===== config.mk =====
export PLATFORM = asap7
export DESIGN_NAME = ysyx_22040931_mem_arb
export DESIGN_NICKNAME = d
export VERILOG_FILES = /design/src/rtl/ysyx_22040931_mem_arb.sv
export SDC_FILE = /design/constraint.sdc
export NUM_CORES = 1
export LEC_CHECK = 0
export BUFFER_PORTS_ARGS = -buffer_cell BUFx2_ASAP7_75t_R
export CELL_PAD_IN_SITES_DETAIL_PLACEMENT = 1
export CELL_PAD_IN_SITES_GLOBAL_PLACEMENT = 1
export CORE_ASPECT_RATIO = 0.9
export CORE_MARGIN = 1.5
export CORE_UTILIZATION = 42
export CORNER = BC
export DETAILED_ROUTE_END_ITERATION = 8
export PLACE_DENSITY_LB_ADDON = 0.1
export SYNTH_ARGS = -nofsm -noshare
export SYNTH_HDL_FRONTEND = slang
export SYNTH_SLANG_ARGS = --single-unit

===== constraint.sdc =====
# times in ps, capacitances in fF
create_clock -name clock -period 395 [get_ports clock]
set_input_delay 79 -clock clock [delete_from_list [all_inputs] [get_ports clock]]
set_output_delay 79 -clock clock [all_outputs]
set_load 2 [all_outputs]

===== src/rtl/ysyx_22040931_mem_arb.sv =====
`default_nettype none
// ============================================================================
// Module   : ysyx_22040931_mem_arb
// Brief    : Two-requester (fetch / load-store) arbiter onto a single
//            request/response bus, with starvation guard for fetch.
// Revision : 1.0 - initial release
// ============================================================================
module ysyx_22040931_mem_arb #(
  parameter int STARVE_MAX = 4
) (
  input  logic        clock,
  input  logic        reset,
  input  logic        if_req_valid,
  output logic        if_req_ready,
  input  logic [63:0] if_addr,
  output logic        if_rsp_valid,
  output logic [31:0] if_rsp_instr,
  input  logic        mem_req_valid,
  output logic        mem_req_ready,
  input  logic        mem_req_wr,
  input  logic [63:0] mem_req_addr,
  input  logic [63:0] mem_req_wdata,
  input  logic [7:0]  mem_req_wmask,
  output logic        mem_rsp_valid,
  output logic [63:0] mem_rsp_rdata,
  output logic        bus_req_valid,
  input  logic        bus_req_ready,
  output logic        bus_wr,
  output logic [63:0] bus_addr,
  output logic [63:0] bus_wdata,
  output logic [7:0]  bus_wmask,
  input  logic        bus_rsp_valid,
  input  logic [63:0] bus_rsp_data
);

  localparam logic [2:0] c_starve_max = 3'(STARVE_MAX);

  typedef enum logic [1:0] {
    S_IDLE = 2'd0,
    S_REQ  = 2'd1,
    S_WAIT = 2'd2,
    S_RESP = 2'd3
  } state_t;

  state_t     r_state;
  state_t     w_state_nxt;
  logic       r_owner_mem;
  logic [2:0] r_starve_cnt;
  logic       w_if_win;
  logic       w_mem_win;

  // MEM has priority unless fetch has waited through STARVE_MAX MEM grants
  assign w_if_win  = if_req_valid & (~mem_req_valid | (r_starve_cnt == c_starve_max));
  assign w_mem_win = mem_req_valid & ~w_if_win;

  always_comb begin
    w_state_nxt   = r_state;
    if_req_ready  = 1'b0;
    mem_req_ready = 1'b0;
    case (r_state)
      S_IDLE: begin
        // readies must stay low while reset is held, even though state is IDLE
        if (reset) begin
          if_req_ready  = w_if_win;
          mem_req_ready = w_mem_win;
          if (w_if_win | w_mem_win) w_state_nxt = S_REQ;
        end
      end
      S_REQ:   if (bus_req_ready) w_state_nxt = S_WAIT;
      S_WAIT:  if (bus_rsp_valid) w_state_nxt = S_RESP;
      S_RESP:  w_state_nxt = S_IDLE;
      default: w_state_nxt = S_IDLE;
    endcase
  end

  assign bus_req_valid = (r_state == S_REQ);
  assign if_rsp_valid  = (r_state == S_RESP) & ~r_owner_mem;
  assign mem_rsp_valid = (r_state == S_RESP) & r_owner_mem;

  always_ff @(posedge clock or negedge reset) begin
    if (!reset) r_state <= S_IDLE;
    else        r_state <= w_state_nxt;
  end

  always_ff @(posedge clock or negedge reset) begin
    if (!reset) begin
      r_owner_mem   <= 1'b0;
      r_starve_cnt  <= 3'd0;
      bus_wr        <= 1'b0;
      bus_addr      <= 64'd0;
      bus_wdata     <= 64'd0;
      bus_wmask     <= 8'd0;
      if_rsp_instr  <= 32'd0;
      mem_rsp_rdata <= 64'd0;
    end else begin
      if (if_req_ready) begin
        r_owner_mem  <= 1'b0;
        bus_wr       <= 1'b0;
        bus_addr     <= if_addr;
        bus_wdata    <= 64'd0;
        bus_wmask    <= 8'd0;
        r_starve_cnt <= 3'd0;
      end else if (mem_req_ready) begin
        r_owner_mem <= 1'b1;
        bus_wr      <= mem_req_wr;
        bus_addr    <= mem_req_addr;
        bus_wdata   <= mem_req_wdata;
        bus_wmask   <= mem_req_wmask;
        if (if_req_valid && (r_starve_cnt != 3'd7)) r_starve_cnt <= r_starve_cnt + 3'd1;
      end
      // Response data lands directly in the output registers so it holds between pulses
      if ((r_state == S_WAIT) && bus_rsp_valid) begin
        if (r_owner_mem) mem_rsp_rdata <= bus_wr ? 64'd0 : bus_rsp_data;
        else             if_rsp_instr  <= bus_addr[2] ? bus_rsp_data[63:32] : bus_rsp_data[31:0];
      end
    end
  end

endmodule
`default_nettype wire


# == Yosys cells after proc, flatten, opt, wreduce, memory -nomap -nowiden ==
# Index checks and enable logic that the tools add are counted.
# op_classes
n_addsub,1
multipliers,0
n_div,0
n_lt_le_gt_ge,0
n_eq_ne,9
shifts,0
muxes,24
bitwise,9
reduce_logical,9
# op_table
op,count
two-way mux 64 bit,5
two-way mux 32 bit,1
two-way mux 8 bit,2
two-way mux 3 bit,3
two-way mux 1 bit,8
two-way mux 2 bit,4
one-hot mux 2 bit (4 select lines),1
!= test 2 bit (second input constant),3
AND reduction 2 bit,3
bitwise AND 1 bit,4
equality test 2 bit (second input constant),2
AND reduction 4 bit,1
nonzero test 2 bit,2
adder 3 x 1 -> 3 bit (second input constant),1
equality test 3 bit (second input constant),1
!= test 3 bit (second input constant),1
NOT 1 bit,3
equality test 2 x 1 -> 1 bit (second input constant),1
logical AND 1 bit,2
logical NOT 2 bit,1
!= test 2 x 1 -> 1 bit (second input constant),1
bitwise OR 1 bit,2
# word_totals
ff_bits,239
latchBits,0
ram_bits,0
mem_bits_ro,0
in_bits,271
output_inout_bits,238
word_cells,61
n_memories,0

# == Logic depth before layout (Yosys ltp) ==
# Gate-level depths: netlist (run 1).
# logic_depth
word_depth,9
depth_mapped,7
mapped_depth_nobuf,4

# == Least setup slack after synthesis (run 1) ==
# OpenSTA, ideal clock, no wires.
# synth_path
path_kind,input to output
from,input mem_req_valid
to,output if_req_ready
t_arrival_ps,180.4
t_required_ps,316.0
path_slack_ps,135.6
path_stages,6
n_path_buf,3
path_cell_list,BUFx3 INVx1 AO32x1 BUFx6f BUFx6f AND2x4
# synth_via
elab_chain_cells,5
# synth_lines
element,line,text
start: declaration,18,"input logic mem_req_valid,"
NOT 1 bit,53,assign w_if_win = if_req_valid & (~mem_req_valid | (r_starve_cnt == c_starve_max));
bitwise OR 1 bit,53,
bitwise AND 1 bit,53,
two-way mux 1 bit,63,if (reset) begin
two-way mux 1 bit,60,case (r_state)
end: declaration,14,"output logic if_req_ready,"
# Every way passes these cells.

# == Final worst setup path (run 1) ==
# layout_path
from,register r_state[0]
to,output if_req_ready
# layout_via
elab_chain_cells,2
# layout_lines
element,line,text
start: declaration,45,state_t r_state;
start signal: assignment,82,else r_state <= w_state_nxt;
logical NOT 2 bit,60,
two-way mux 1 bit,60,
# Every way passes these cells.

==> results.py, run 1 <==
metrics = {
    "outcome": {
        "status": "completed",
    },
    "setup_path": {
        "critical_path.startpoint": "r_state[0]",
        "endpoint": "if_req_ready",
        "r2r_setup_slack_ps": 103,
        "worstRegToRegCells": 5,
        "critPathMaxFanout": 66,
        "crit_type": "flip-flop to primary output",
        "cp_slowest_cell": "DFFASRHQNx1",
        "worstPathArrival_ps": 274,
        "rr_endpoint": "bus_addr[55]",
        "crit_chain": "AND3x4 > BUFx3 > AND2x4 > BUFx2",
        "worstPathRequired_ps": 316,
        "rr_startpoint": "r_state[0]",
        "worstSetupStartpointType": "flip-flop",
        "end_kind": "primary output",
        "cpPeakStageDelay_ps": 64,
    },
    "pwr": {
        "cellPowerDensity_mw_per_mm2": 19200,
        "p_seq_share_pct": 37.3,
        "pwr-share-comb_pct": 45.8,
        "leakage_nw": 97.0,
        "p_clk_share_pct": 16.9,
        "total_power_mw": 4.29,
        "swShare_pct": 36.4,
        "power_switching_mw": 1.56,
        "intPower_mw": 2.73,
        "vdd_ir_drop_max_v": 0.00615,
    },
    "sta": {
        "finalCriticalPeriod_ps": 353,
        "fin_worst_skew_ps": 4.41,
        "fmax_mhz": 2830,
        "rsz0062_at_grt": "no",
        "relSlewSlack_pct": 30.9,
        "fin_crit_sh_pct": 89.4,
        "hold_violations": 0,
        "slew_violations": 0,
        "holdWs_ps": 9.33,
        "tns_ps": 0,
        "tightestPinTransition_ps": 221,
        "setup_violations": 0,
    },
    "logic_synthesis": {
        "syn_inst": 1185,
        "syn_area_um2": 170,
        "ys_seq_elements": 239,
        "synth_warnings": 1,
        "avgSynthCellArea_um2": 0.144,
        "synth.distinct_cells": 25,
        "ys_seq_area_share_pct": 53.3,
    },
    "routing": {
        "drt_pass1_iterations": 4,
        "drcViolationCount": 0,
        "num_vias": 13745,
        "wl_m2_um": 1670,
        "wl_m4_um": 863,
        "final_antenna_net_count": 0,
        "drt_iter0_markers": 295,
        "routedWlPerCell_um": 2.57,
        "wl_m3_um": 2200,
        "vias_per_cell": 6.70,
        "drt_wl_total_um": 5280,
    },
    "final_layout": {
        "fillers": 2974,
        "area_delta_synth_final_pct": 31.4,
        "drive_gt1_share_pct": 37.9,
        "diodes": 0,
        "nNetsFinal": 2165,
    },
    "worst_hold_path": {
        "hp-class": "input port to asynchronous set/reset pin",
    },
    "grt": {
        "grt_max_degree": 103,
        "grt_pass1_vias": 13306,
        "grt_pass1_wl_um": 7790,
        "grt_usage_pct": 11.6,
        "gr-total-overflow": 0,
    },
    "placed_design": {
        "gp_congestion": 0.578,
        "io_buffers": 508,
        "place_hpwl_um": 4030,
    },
    "clocking": {
        "cts-htree-levels": 1,
        "cts_tree": "built",
        "cts_root_buf": "BUFx4",
        "cts_made_buffers": 29,
        "ctsLongestPathBuffers": 3,
        "clock_latency_ps": 75,
        "cts_sinks": 239,
        "cts_resized": 0,
        "cts.clk_slew.worst_paths_ps": 11,
    },
    "floorplan": {
        "pin_count": 509,
        "die_width_um": 24.2,
        "num_rows": 70,
        "dieHeight_um": 22.1,
        "dieArea_um2": 535,
        "coreArea_um2": 400,
        "initial_utilization_pct": 42.5,
    },
    "job": {
        "drv_cap": 0,
    },
}
Yosys cell counts (all sizes together):
cell	n	area, um^2
OA21	1	0.102
BUF	87	7.32
AOI21	100	11.7
AND3	67	5.98
AO32	1	0.117
AO21	132	11.5
INV	336	14.7
TIEHI	1	0.0437
AO22	137	19.6
NOR2	2	0.175
OA211	33	3.85
OAI21	2	0.233
AND4	2	0.204
AND2	4	0.408
NAND2	36	3.15
OR3	4	0.350
OR4	1	0.102
DFFASRHQN	239	90.6
per-stage QoR:
step | cells | utilization, % | setup WS, ps | area, um^2
final | 2050 | 55.8 | 41.9 | 223
after global placement | 2001 | 54.1 | 84.3 | 217
after detailed placement | 2001 | 54.1 | 84.7 | 217
after global routing | 2050 | 55.8 | 28.3 | 223
after CTS | 2049 | 55.8 | 30.2 | 223
after floorplan | 1423 | - | 136 | 181
cell type report:
| type | count | area, um^2 | area share, % |
|---|---|---|---|
| flip-flops and latches | 239 | 90.6 | 40.5 |
| multi-input cells | 522 | 57.5 | 25.7 |
| repair buffers | 527 | 39.6 | 17.7 |
| inverters | 336 | 14.7 | 6.58 |
| tie cells | 239 | 10.5 | 4.68 |
| clock buffers | 46 | 6.46 | 2.89 |
| well taps | 140 | 4.08 | 1.83 |
| clock inverters | 1 | 0.0729 | 0.0326 |
flip-flops by register name, summed over array words and instances (netlist names):
register / count
bus_wmask: 8
bus_wr: 1
r_state: 2
r_starve_cnt: 3
if_rsp_instr: 32
mem_rsp_rdata: 64
bus_addr: 64
r_owner_mem: 1
bus_wdata: 64
power by group through the flow:
stage	Sequential, mW	Clock, mW	Combinational, mW
5_1_grt	1.62	0.765	2.08
3_3_place_gp	1.61	0	1.96
6_report	1.60	0.727	1.97
4_1_cts	1.60	0.735	1.99
2_1_floorplan	1.59	0	1.32
3_5_place_dp	1.62	0	1.98
routing by layer:
metal	GRT usage, %	part of all wire, %
M2	22.8	32
M3	20.4	42
M4	8.19	16
M5	6.39	10
M6	0	0
M7	0	0
cells by family (layout without fill, tap and decap cells):
group	count (synthesis)	count (layout)	share of synthesized area, %
buf+inv	423	910	12.9
compound gates	406	406	27.7
flops	239	239	53.3
simple gates	116	116	6.09
other cells	1	239	0.0257
how the worst min path moves through the flow:
stage | to | startpoint | slack [ps] | cells after the start
2_1_floorplan | if_rsp_instr[0] | if_rsp_instr[0] | 38 | 1
3_3_place_gp | if_rsp_instr[19] | if_rsp_instr[19] | 39 | 1
3_5_place_dp | if_rsp_instr[14] | if_rsp_instr[14] | 39 | 1
4_1_cts | bus_wdata[20] | reset | 5 | 2
5_1_grt | bus_wdata[20] | reset | 3 | 2
6_report | bus_wdata[20] | reset | 9 | 2
critical path: cells and delay by family, from the launching register on:
| family | cells | cell delay, ps |
|---|---|---|
| buf+inv | 2 | 52 |
| simple gates | 2 | 69 |
| flops | 1 | 64 |
what timing repair did:
action                                  4_1_cts  5_1_grt
hold buffers                                  1        0
endpoints found under the setup margin        0        0
endpoints found under the hold margin         3        0
setup buffers                                 0        0
cell usage in the layout (no fill, tap or decap), types with 11 or more instances in the layout:
master,synthesis,routed
BUFx3,22,11
TIEHIx1,1,239
AO22x1,28,28
AO22x2,109,109
BUFx8,0,28
INVx1,336,335
AO21x1,132,132
NAND2x1,36,36
BUFx2,55,522
AOI21x1,100,100
OA211x2,33,33
AND3x1,66,66
DFFASRHQNx1,239,239
Power figures use the tool's default switching activity.
==> run 2: changes to the inputs <==
Settings changed: BUFFER_PORTS_ARGS -buffer_cell BUFx2_ASAP7_75t_R to unset, CORE_UTILIZATION 42 to 52, DONT_BUFFER_PORTS set to 1.
==> results.py, run 2 (same netlist as run 1, synthesis figures left out) <==
metrics = {
    "outcome": {
        "status": "completed",
    },
    "clocking": {
        "cts_made_buffers": 28,
        "cts_tree": "built",
        "cts-htree-levels": 1,
        "clock_latency_ps": 73,
        "postCtsSetupBuffers": 0,
        "cts.clk_slew.worst_paths_ps": 12,
        "ctsLongestPathBuffers": 3,
        "hold_buffers": 1,
        "cts_root_buf": "BUFx4",
        "cts_sinks": 239,
    },
    "setup_path": {
        "worstPathArrival_ps": 290,
        "crit_type": "input port to primary output",
        "crit_family": "simple AND/OR/NAND/NOR gates",
        "worstPathRequired_ps": 316,
        "rr_startpoint": "r_state[0]",
        "worstRegToRegCells": 5,
        "end_kind": "primary output",
        "critPathMaxFanout": 130,
        "crit_chain": "BUFx24 > AND3x4 > NAND2x1 > NOR2x1",
        "cpPeakStageDelay_ps": 76,
        "rr_endpoint": "bus_addr[14]",
        "path_buf_inv": 1,
        "cp_slowest_cell": "AND3x4",
        "r2r_setup_slack_ps": 106,
        "worstSetupStartpointType": "input port",
    },
    "pwr": {
        "vdd_ir_drop_max_v": 0.00752,
        "intPower_mw": 2.44,
        "total_power_mw": 3.87,
        "swShare_pct": 37.0,
        "cellPowerDensity_mw_per_mm2": 20700,
        "power_switching_mw": 1.43,
        "leakage_nw": 74.0,
        "p_clk_share_pct": 20.3,
        "p_seq_share_pct": 41.3,
        "pwr-share-comb_pct": 38.4,
    },
    "sta": {
        "relSlewSlack_pct": 1.51,
        "fin_crit_sh_pct": 93.4,
        "slew_violations": 0,
        "fin_worst_skew_ps": 4.74,
        "fmax_mhz": 2710,
        "rsz0062_at_grt": "no",
        "setup_violations": 0,
        "tightestPinTransition_ps": 315,
        "finalCriticalPeriod_ps": 369,
        "hold_violations": 0,
        "tns_ps": 0,
        "holdWs_ps": 4.50,
    },
    "routing": {
        "vias_per_cell": 7.64,
        "drcViolationCount": 0,
        "wl_m2_um": 1350,
        "drt_pass1_iterations": 4,
        "drt_wl_total_um": 4670,
        "final_antenna_net_count": 0,
        "wl_m3_um": 1890,
        "routedWlPerCell_um": 3.04,
        "wl_m4_um": 878,
        "num_vias": 11741,
        "drt_iter0_markers": 319,
    },
    "placed_design": {
        "gp_congestion": 0.602,
        "place_hpwl_um": 3510,
        "placedCellCount": 1474,
        "io_buffers": 0,
    },
    "grt": {
        "grt_pass1_vias": 11077,
        "grt_pass1_wl_um": 6740,
        "gr-total-overflow": 0,
        "m3_usage_pct": 20.4,
        "grt_usage_pct": 12.1,
        "use_m4_pct": 9.49,
        "m2_usage_pct": 23.0,
        "busiest_layer": "M2",
        "grt_max_degree": 162,
    },
    "final_layout": {
        "final_common_cell": "INVx1",
        "reg_top3": "bus_addr: 64 flops, bus_wdata: 64 flops, mem_rsp_rdata: 64 flops",
        "drive_gt1_share_pct": 15.9,
        "area_delta_synth_final_pct": 9.84,
        "fin_cells": 1536,
        "final_cell_mix": "INVx1, DFFASRHQNx1, TIEHIx1",
        "nNetsFinal": 1660,
        "diodes": 0,
    },
    "floorplan": {
        "initial_utilization_pct": 52.6,
        "die_width_um": 22.1,
        "dieHeight_um": 20.2,
        "dieArea_um2": 445,
        "coreArea_um2": 323,
        "pin_count": 509,
        "num_rows": 63,
    },
    "worst_hold_path": {
        "hp-class": "input port to asynchronous set/reset pin",
    },
    "job": {
        "drv_cap": 0,
    },
}
run 2: layout make-up:
| class | count | area, um^2 |
|---|---|---|
| Clock buffer | 50 | 7.36 |
| Clock inverter | 1 | 0.0875 |
| Fill cell | 2278 | 136 |
| Inverter | 336 | 14.7 |
| Multi-Input combinational cell | 522 | 57.5 |
| Sequential cell | 239 | 90.6 |
| Tap cell | 126 | 3.67 |
| Tie cell | 239 | 10.5 |
| Timing Repair Buffer | 23 | 2.49 |
run 2: per-layer routing:
metal | vias to the layer above | part of all wire (%)
M7 | - | 0
M2 | 6356 | 29
M1 | 3974 | -
M4 | 368 | 19
M5 | 4 | 12
M6 | 4 | 0
M3 | 1035 | 40
run 2: worst max path at each step:
stage / end / startpoint / slack, ps / cells after the start
2_1_floorplan: if_req_ready / mem_req_valid / 136 / 6
3_3_place_gp: bus_addr[59] / reset / 79 / 4
3_5_place_dp: bus_addr[59] / reset / 70 / 4
4_1_cts: mem_req_ready / reset / 78 / 3
5_1_grt: mem_req_ready / reset / 52 / 4
6_report: mem_req_ready / reset / 26 / 4
run 2: stage by stage:
stage	instance area, um^2	setup slack, ps	util [%]
after floorplan	181	136	-
after global placement	178	79.3	55.1
after detailed placement	178	70.5	55.1
after CTS	186	78.5	57.4
after global routing	187	52.1	57.8
final	187	26.0	57.8
run 2: power groups by stage:
stage / Combinational [mW] / Sequential, mW / Clock (mW)
after detailed placement: 1.46 / 1.62 / 0
after floorplan: 1.32 / 1.59 / 0
after global routing: 1.56 / 1.62 / 0.819
after global placement: 1.45 / 1.61 / 0
after CTS: 1.47 / 1.60 / 0.789
final: 1.49 / 1.60 / 0.784
